==> src/rtl/int_arbiter.sv <==
// Interrupt arbiter/sequencer: latches source edges as pending, masks, picks one winner
// and runs a single non-nested service. Define IRQ_ROUND_ROBIN_EN for round-robin arbitration.
module int_arbiter #(
  parameter int                NSRC       = 4,
  parameter int                ADDR_W     = 10,
  parameter logic [ADDR_W-1:0] VEC_BASE   = 10'h3C0,
  parameter int                VEC_STRIDE = 4
) (
  input  logic              clk,
  input  logic              reset,
  input  logic [NSRC-1:0]   irq_in,
  input  logic              mask_we,
  input  logic [NSRC-1:0]   mask_in,
  input  logic              int_take,
  input  logic [ADDR_W-1:0] ret_dir,
  input  logic              s_finish_interr,
  output logic              s_interruption,
  output logic [ADDR_W-1:0] int_vector,
  output logic [1:0]        int_id,
  output logic [ADDR_W-1:0] ret_addr,
  output logic              in_service,
  output logic [NSRC-1:0]   pending,
  output logic [1:0]        fsm_state
);

  typedef enum logic [1:0] {IDLE = 2'd0, REQ = 2'd1, SERVICE = 2'd2} state_t;

  state_t            state, state_nxt;
  logic [NSRC-1:0]   irq_q, mask, eligible, rise, take_clr;
  logic              do_arb, do_take, do_finish;
  logic [1:0]        win_id;
  logic [ADDR_W-1:0] win_vec;

  assign rise      = irq_in & ~irq_q;
  assign eligible  = pending & mask;
  assign take_clr  = do_take ? ({{(NSRC-1){1'b0}}, 1'b1} << int_id) : '0;
  assign win_vec   = VEC_BASE + ADDR_W'(VEC_STRIDE) * ADDR_W'(win_id);
  assign fsm_state = state;

`ifdef IRQ_ROUND_ROBIN_EN
  logic [1:0] rr_ptr;

  // Walk from the lowest-priority slot (rr_ptr itself) down to rr_ptr+1 so the last hit wins.
  always_comb begin
    logic [1:0] idx;
    win_id = '0;
    for (int k = NSRC; k >= 1; k--) begin
      idx = rr_ptr + 2'(k);
      if (eligible[idx]) win_id = idx;
    end
  end

  always_ff @(posedge clk or negedge reset) begin
    if (!reset)       rr_ptr <= '0;
    else if (do_take) rr_ptr <= int_id;
  end
`else
  always_comb begin
    win_id = '0;
    for (int i = NSRC - 1; i >= 0; i--) begin
      if (eligible[i]) win_id = 2'(i);
    end
  end
`endif

  // Handshake: s_interruption is a registered valid that stays high in REQ until the
  // control unit answers with int_take (the ready); the transfer happens on that edge.
  always_comb begin
    state_nxt = state;
    do_arb    = 1'b0;
    do_take   = 1'b0;
    do_finish = 1'b0;
    case (state)
      IDLE: if (|eligible) begin
        do_arb    = 1'b1;
        state_nxt = REQ;
      end
      REQ: if (int_take) begin
        do_take   = 1'b1;
        state_nxt = SERVICE;
      end
      SERVICE: if (s_finish_interr) begin
        do_finish = 1'b1;
        state_nxt = IDLE;
      end
      default: state_nxt = IDLE;
    endcase
  end

  always_ff @(posedge clk or negedge reset) begin
    if (!reset) state <= IDLE;
    else        state <= state_nxt;
  end

  always_ff @(posedge clk or negedge reset) begin
    if (!reset) begin
      irq_q          <= '0;
      pending        <= '0;
      mask           <= '1;
      int_id         <= '0;
      int_vector     <= '0;
      ret_addr       <= '0;
      s_interruption <= 1'b0;
      in_service     <= 1'b0;
    end else begin
      irq_q   <= irq_in;
      // A fresh edge on the source being cleared keeps it pending.
      pending <= (pending & ~take_clr) | rise;
      if (mask_we) mask <= mask_in;
      if (do_arb) begin
        int_id         <= win_id;
        int_vector     <= win_vec;
        s_interruption <= 1'b1;
      end
      if (do_take) begin
        ret_addr       <= ret_dir;
        s_interruption <= 1'b0;
        in_service     <= 1'b1;
      end
      if (do_finish) in_service <= 1'b0;
    end
  end

endmodule
==> config.mk <==
export PLATFORM = asap7
export DESIGN_NAME = int_arbiter
export DESIGN_NICKNAME = d
export VERILOG_FILES = /design/src/rtl/int_arbiter.sv
export SDC_FILE = /design/constraint.sdc
export NUM_CORES = 1
export LEC_CHECK = 0
export BUFFER_PORTS_ARGS = -buffer_cell BUFx2_ASAP7_75t_R
export CAP_MARGIN = 30
export CORE_ASPECT_RATIO = 0.6
export CORE_MARGIN = 1
export CORE_UTILIZATION = 50
export CORNER = TC
export CTS_BUF_LIST = BUFx16f_ASAP7_75t_R
export CTS_CLUSTER_DIAMETER = 25
export DETAILED_ROUTE_END_ITERATION = 10
export GPL_TIMING_DRIVEN = 0
export HOLD_SLACK_MARGIN = 3.0
export PLACE_DENSITY = 0.8
export SYNTH_ARGS = -nofsm -noshare
export SYNTH_HDL_FRONTEND = slang
export SYNTH_SLANG_ARGS = --single-unit
export TNS_END_PERCENT = 100
==> constraint.sdc <==
# times in ps, capacitances in fF
create_clock -name clk -period 200 [get_ports clk]
set_input_delay 20 -clock clk [delete_from_list [all_inputs] [get_ports clk]]
set_output_delay 20 -clock clk [all_outputs]
set_load 0.5 [all_outputs]
Yosys cells after proc, flatten, opt, wreduce, memory -nomap -nowiden
Cells that the tools add are included.
W data, S select, Z words.

storage, ports and cells
  logic and storage cells = 46
  output and inout bits = 30
  input port bits = 23
  bits in registers = 38

cells by class
  reductions and logical operators = 5
  add/sub/neg operators = 1
  eq/ne operators = 5
  muxes and demuxes = 19
  shift-type cells = 1
  bitwise operators = 6

operators by type and width
  kind                   count
  $mux W2                7
  $and A4 B4 Y4          3
  $mux W1                10
  $add A7 B5 Y8 const A  1
  $not A4 Y4             2
  $ne A2 B2 Y1 const B   3
  $pmux W2 S3            1
  $mux W4                1
  $or A4 B4 Y4           1
  $reduce_bool A2 Y1     2
  $reduce_or A4 Y1       1
  $shl A1 B2 Y4 const A  1
  $reduce_and A3 Y1      1
  $eq A2 B1 Y1 const B   1
  $eq A2 B2 Y1 const B   1
  $logic_not A2 Y1       1

Logic depth before layout (Yosys ltp)
Gate-level depths: netlist of run 1.

  depth in word-level cells = 6
  gate-level depth with buffers = 4
  gate-level depth less buffers = 3

Least setup slack after synthesis of run 1
OpenSTA, ideal clock, no wires.

  path type = reg-to-reg
  from = reg state[1], in the netlist fsm_state[1]
  to = reg int_id[0]
  library setup time = 8.5 ps
  cell stages (with the launch flop) = 4
  period minus slack after synthesis = 191.3 ps
  data required time = 191.5 ps
  arrival = 182.8 ps
  slack = 8.7 ps
  buffers on the path = 0
  path through = DFFASRHQNx1 > OA211x2 > AO21x1 > OA211x2

on the way
  cells in the longest elaborated chain, start to end = 2

ends and longest elaborated chain
  what                    RTL line  source
  from (decl)             28        state_t state, state_nxt;
  from (signal assigned)  92        else state <= state_nxt;
  $logic_not A2 Y1        73        case (state)
  $mux W1                 73
  to (signal assigned)    111       int_id <= win_id;
  to (decl)               19        output logic [1:0] int_id,

Every way passes these cells.
A chain may end at the register's enable or synchronous reset.

Final worst setup path of run 1
  from = reg state[0], in the netlist fsm_state[0]
  to = reg int_id[0]

The elaborated chain is that of the path after synthesis.

==> results.txt, run 1 <==
- Placer congestion estimate: 0.539
* Initial core utilization: 52.8%
- Worst slew margin: 57.4%
* Total number of vias: around 1600
* I/O pin count: between 50 and 60
- Placed wire-length estimate: 306 um
- The worst-case IR drop observed on VDD is 11.6 mV.
- Area of placed instances: 25.0 um^2
- Buffers inserted during clock tree synthesis total 5.
- For this design the total switching power over the nets is about 0.26 mW.
- Clock slew at reported path FFs: approximately 8.9 ps
- Clock root cell: BUFx16f
* Count of port buffers added during placement: 47
- Count of inserted antenna diode cells: 0
* Clock latency reported for the late side of the worst-skew pair: just under 40 ps
- From left edge to right edge, the die measures 10.0 um.
- Setup skew after layout: 1.73 ps
- The H-tree generated during clock tree synthesis spans 2 levels.
* Final slew viol count: 0
- Hold slack: approximately 1.0 ps
- Warnings, synthesis: 1
- For this block, the routed nets add up to 408 um of wire.
* DRC errors left: 0
* GRT Total Usage: 7.86%
- Final period utilization: between 90% and 100%
- TritonCTS built the clock tree.
* Sequential-to-total area share from yosys stat: roughly 57%
- After global routing the overflow that remains totals 0.
- In the synthesized netlist the dominant register cell turns out to be DFFASRHQNx1.
- Iteration count of the initial detailed-routing pass: 4
- Die Y: 6.81 um
* Actual transition at the worst max-transition pin: roughly 140 ps
- The flow ran to the end, and the final reports show no timing, DRC or antenna violations.
- Detail-routed net length per standard cell: 1.56 um
- Cells after synthesis: 128
- In this run the remaining antenna-violating nets after routing total 0.
- Final std cell area, no fill: 27.9 um^2
* Via/cell ratio: between 5 and 6
- Final setup margin: roughly 1.9 ps
- Before CTS, the worst setup slack after placement is 0.119 ps.
* Number of global-route vias before repair: 1500
- Critical-path maximum fanout: 10
- The clock network accounts for 29.5% of the total power.
- CP endpoint kind: flip-flop
- Number of maximum-capacitance constraint violations: 0
- Unique cell type count in the Yosys netlist: 23
- The floorplan step defined a die boundary enclosing slightly below 70 um^2.
* Register share of total power: 32.6%
- STA puts the critical path data required time at 232 ps.
* Std-Cell Core Area: 36.4 um^2
- Number of setup violations in the final report: 0
* Buffer depth of the longest clock path: 2
- Internal power consumption: 0.592 mW
- Number of endpoints with negative hold slack in the final report: 0
- The critical path is of the reg2reg type.
- For this design the static power due to leakage is around 20 nW.
- Reg2reg setup slack: 2 ps
* Post-synthesis average cell area: 0.150 um^2
- Of the cells placed in the final design, the portion with a size suffix greater than 1 is 40.5%.
- Critical Path Start Type: flip-flop
- Net switching is 30.8% of the power.
- The mapped netlist covers between 15 and 20 um^2.
- Final layout net count: between 200 and 250
- Maximum clock frequency: between 5000 and 6000 MHz
- Per report_power, the combinational group accounts for 38.0% of the total.
* Layout Utilization: 76.5%
* Detailed Route Iter0 Violations: 55
* First-pass GRT wire length: 647 um
* Fraction of registers with async set/reset: 100%
- At the worst endpoint, the arrival time is 230 ps.
- Ratio of total power to cell area: between 30000 and 40000 mW/mm^2
* Worst min path class: in2async
* Post-route minimum period: between 150 and 200 ps
* Fillers: 179
- After synthesis the netlist holds a flip-flop and latch count of 29.
- Row generation in the floorplan step produced 17 rows.
- Clock tree synthesis found a total of 29 sinks.
- Pin count of the biggest net entering global routing: 30
- Area added between synthesis and finish: 44.8%
==> power by group through the flow <==
stage | Sequential [mW] | Clock (mW) | Combinational (mW)
global route | 0.281 | 0.261 | 0.342
global placement | 0.280 | 0 | 0.297
finish | 0.278 | 0.252 | 0.325
detailed placement | 0.282 | 0 | 0.303
floorplan | 0.276 | 0 | 0.206
CTS | 0.279 | 0.253 | 0.312
==> cells in the final DEF, fill, tap and decap left out, types with 5 or more instances in the layout <==
master,Yosys,final
AO21x1,17,17
BUFx2,12,68
BUFx3,2,5
INVx1,21,21
BUFx16f,0,5
NOR2x1,5,5
AND4x1,9,9
TIEHIx1,1,29
DFFASRHQNx1,29,29
==> metrics by stage <==
step | power (mW) | std cells | TNS (ps)
floorplan | 0.483 | 159 | 0
global placement | 0.577 | 240 | 0
detailed placement | 0.584 | 240 | 0
CTS | 0.844 | 259 | 0
global route | 0.884 | 261 | -0.732
finish | 0.855 | 261 | 0
==> logic make-up (layout without fill, tap and decap cells) <==
kind of cell	after synthesis	in the layout	synth area share, %
AO/OA/AOI/OAI	31	31	16.6
flip-flops	29	29	57.1
buffers and inverters	38	106	11.7
other	2	33	0.455
AND/OR/NAND/NOR	28	28	14.2
==> worst max-delay path: stages (launching register included) <==
cell and delay [ps]:
DFFASRHQNx1 67, BUFx6f 29, OA211x2 36, AO21x1 22, OA211x2 36
==> Yosys cell counts (2+ instances only) <==
master,count,area [um^2]
BUFx2,12,0.875
INVx1,21,0.919
AO22x1,4,0.525
BUFx3,2,0.175
AND4x1,9,0.919
AO21x1,17,1.49
DFFASRHQNx1,29,11.0
OAI21x1,2,0.233
NOR2x1,5,0.437
OA21x2,3,0.306
OA211x2,2,0.233
NAND2x1,4,0.350
OR3x1,3,0.262
OA22x2,2,0.292
OR4x1,2,0.204
OR5x1,4,0.467
==> metal layers <==
metal | part of all wire, % | wire length (um) | track usage (%) | vias to the layer above
M7 | 0 | 0 | 0 | -
M1 | - | - | - | 583
M2 | 34 | 140 | 15.6 | 805
M3 | 45 | 183 | 14.9 | 129
M6 | 0 | 0 | 0 | 0
M5 | 8.6 | 35 | 4.68 | 0
M4 | 12 | 49 | 3.84 | 44
==> flip-flops by register name, summed over array words and instances, names as in the netlist <==
register        cells
fsm_state           2
in_service          1
int_id              1
int_vector          2
irq_q               4
mask                4
pending             4
ret_addr           10
s_interruption      1
==> final timing paths <==
path / cells after the start / to / start
max reg2reg: 4 / int_id[0] / fsm_state[0]
min reg2reg: 1 / int_vector[8] / int_vector[8]
min in group clk: 2 / mask[1] / mask_in[1]
max: 4 / int_id[0] / fsm_state[0]
min: 1 / ret_addr[4] / reset
max in group asynchronous: 1 / mask[0] / reset
==> cell type report <==
| type | count | area (um^2) | share of cell area [%] |
|---|---|---|---|
| Clock buffer | 5 | 1.60 | 5.76 |
| Tap cell | 34 | 0.991 | 3.56 |
| Inverter | 23 | 1.06 | 3.82 |
| Clock inverter | 3 | 0.160 | 0.576 |
| Sequential cell | 29 | 11.0 | 39.5 |
| Timing Repair Buffer | 60 | 4.42 | 15.9 |
| Multi-Input combinational cell | 59 | 5.92 | 21.2 |
| Tie cell | 33 | 1.44 | 5.18 |
| Buffer | 15 | 1.27 | 4.55 |
==> timing repair <==
item,4_1_cts,5_1_grt
hold buffers,10,0
endpoints found under the hold margin,6,0
resized for setup,0,3
endpoints found under the setup margin,2,3
setup buffers,1,2
No activity file was read; power rests on OpenSTA's default activity.
==> run 2: changes to the inputs <==
Settings changed: PLACE_DENSITY 0.8 to 0.79.
==> results.txt, run 2 (synthesis gave the netlist of run 1 again) <==
- Worst min path class: in2async
* Register share of total power: ~32%
- Final wirelength: 406 um
- Clock slew at reported path FFs: ~9.6 ps
- Static leakage power: 20.2 nW
* Source of the worst register-to-register timing path: fsm_state[0]
- TritonCTS created 5 clock buffers.
- Max FFs per register: 10
- Status: completed
- After layout, the minimum clock period comes to approximately 200 ps.
- Number of endpoints with negative hold slack in the final report: 0
- For this design, the sink count on the clock tree is 29.
* Detail-routed net length per standard cell: 1.54 um
- Across every metal layer, demand over resource in global routing totals 7.93%.
* Crit path max-delay cell type: DFFASRHQNx1
- Clock power frac: 29.5%
- Total number of vias: around 1500
- After detailed routing, the number of vias per cell comes to approximately 5.9.
* Placer congestion estimate: 0.504
- H-tree levels: 2
- Initial core utilization: 52.8%
- From synthesis to final layout, the design area changed by 45.8%.
- Std-Cell Core Area: 36.4 um^2
- The first global-routing pass estimated approximately 660 um of wire.
- Die Y: 6.81 um
- For this run, design rule violations remaining after detail routing come to 0.
- Number of setup violations in the final report: 0
- Net switching component of the power: 0.266 mW
- The die covers 68.1 um^2.
- CP endpoint kind: flip-flop
- Placed wire-length estimate: 302 um
- In this run the worst path has a maximum fanout of 10.
- Setup repair after global routing could not meet its margin everywhere.
- Maximum clock frequency: 5000 MHz
- The number of max-slew violations in the final report is 0.
- Worst slew margin: approximately 57%
* Commonest cells after routing, fill and taps aside: 69 x BUFx2, 29 x DFFASRHQNx1, 29 x TIEHIx1
* Routed length on M4: 52 um
- The net count of the finished layout is 251.
* Remaining number of nets flagged by the antenna check after routing: 0
* Sequence of cells on the critical path: BUFx6f > OA211x2 > AO21x1 > OA211x2
- Peak VDD IR: 9.64 mV
- Part of the power in combinational logic: about two fifths
* M3 routed wirelength: 180 um
- The library cell used most frequently in the layout, excluding fill and tap cells, is BUFx2.
- The worst setup path is launched from a flip-flop.
- Count of port buffers added during placement: 47
- Ratio of total power to cell area: 30700 mW/mm^2
* Final period utilization: 99.9%
* Chip Width: 10.0 um
- I/O pin count: 53
- Overall power consumption after layout is estimated at 0.863 mW.
- For this block, wires on M2 add up to 139 um.
- Clock tree synthesis selected as its root buffer the cell BUFx16f.
- Net switching is 30.8% of the power.
- Largest delay contributor family on the critical path: compound AO/OA/AOI/OAI gates
- Together, buffers and inverters on the worst path number 1.
- Entering global routing, the biggest net connects 30 pins.
- In the final layout, the share of cells above drive strength 1 is between 40% and 50%.
* Buffer depth of the longest clock path: 2
* Count of inserted antenna diode cells: 0
* Most common cell type on the critical path: OA211x2
- Across the routed clock network, the largest skew measured is 2.04 ps.
- Critical path data arrival time: 232 ps
- R2R depth: 4
- The critical path in this run is classified as reg2reg.
- Reg2reg setup slack: 0.2 ps
- Internal power consumption: slightly below 0.6 mW
* Actual transition at the worst max-transition pin: between 100 and 150 ps
* Detailed Route Iter0 Violations: 11
* Iteration count of the initial detailed-routing pass: 3
* Number of global-route vias before repair: about 1500
* CP required: 232 ps
- CTS tree: done
* Longest individual stage delay on the worst path: 68 ps
- The floorplan has 17 rows.
- The later pin in the worst-skew pair is clocked with a latency of 39 ps.
- Number of maximum-capacitance constraint violations: 0
- More flip-flops sit in one register than any other, and that register is ret_addr.
* Hold slack: 3.11 ps
- RR Endpoint: int_id[0]
- Global routing finished with a remaining overflow of 0.
-- run 2: cell types whose count changed in the layout (fill, tap and decap cells not counted), sizes merged --
| cell | previous run | this run |
|---|---|---|
| BUF | 80 | 82 |
-- run 2: area by class of cell --
cell class	count	area, um^2
Fill cell	189	8.37
Multi-Input combinational cell	59	5.92
Tie cell	33	1.44
Sequential cell	29	11.0
Timing Repair Buffer	62	4.58
Clock inverter	3	0.175
Inverter	23	1.06
Tap cell	34	0.991
Clock buffer	5	1.60
Buffer	15	1.30
-- run 2: metal layers --
layer / share of wire, % / up-vias / global-route usage [%]
M7: 0 / - / 0
M6: 0 / 0 / 0
M5: 8.1 / 0 / 4.48
M4: 13 / 41 / 4.38
M3: 44 / 128 / 14.7
M2: 34 / 791 / 15.9
M1: - / 587 / -
-- run 2: repair_timing --
item | CTS | global route
hold buffers | 11 | 0
setup endpoints to repair | 3 | 5
cloned | 0 | 0
pin swaps | 0 | 0
hold endpoints to repair | 7 | 0
gates resized for setup | 1 | 3
setup buffers | 1 | 3
-- run 2: power by group through the flow --
stage                     Sequential (mW)  Combinational (mW)  Clock [mW]
final                               0.279               0.329       0.254
after global routing                0.282               0.346       0.262
after CTS                           0.280               0.312       0.256
after detailed placement            0.282               0.301           0
after global placement              0.280               0.297           0
after floorplan                     0.276               0.206           0
-- run 2: worst max path at each step --
stage,startpoint,to,slack [ps],depth (start not counted)
2_1_floorplan,fsm_state[1],int_id[0],9,3
6_report,fsm_state[0],int_id[0],0.2,4
3_3_place_gp,fsm_state[1],ret_addr[5],1,3
3_5_place_dp,fsm_state[1],ret_addr[5],-0.05,3
4_1_cts,fsm_state[1],ret_addr[5],2,3
5_1_grt,fsm_state[0],int_id[0],-4,4
-- run 2: metrics by stage --
stage               setup TNS (ps)  util (%)  cells  setup slack, ps  area (um^2)
finish                           0      77.0    263            0.197         28.1
global route                 -3.78      77.0    263            -3.78         28.1
CTS                              0      76.0    260             1.92         27.7
detailed placement         -0.0522      68.7    240          -0.0522         25.0
global placement                 0      68.7    240             1.28         25.0
floorplan                        0         -    159             8.74         20.6
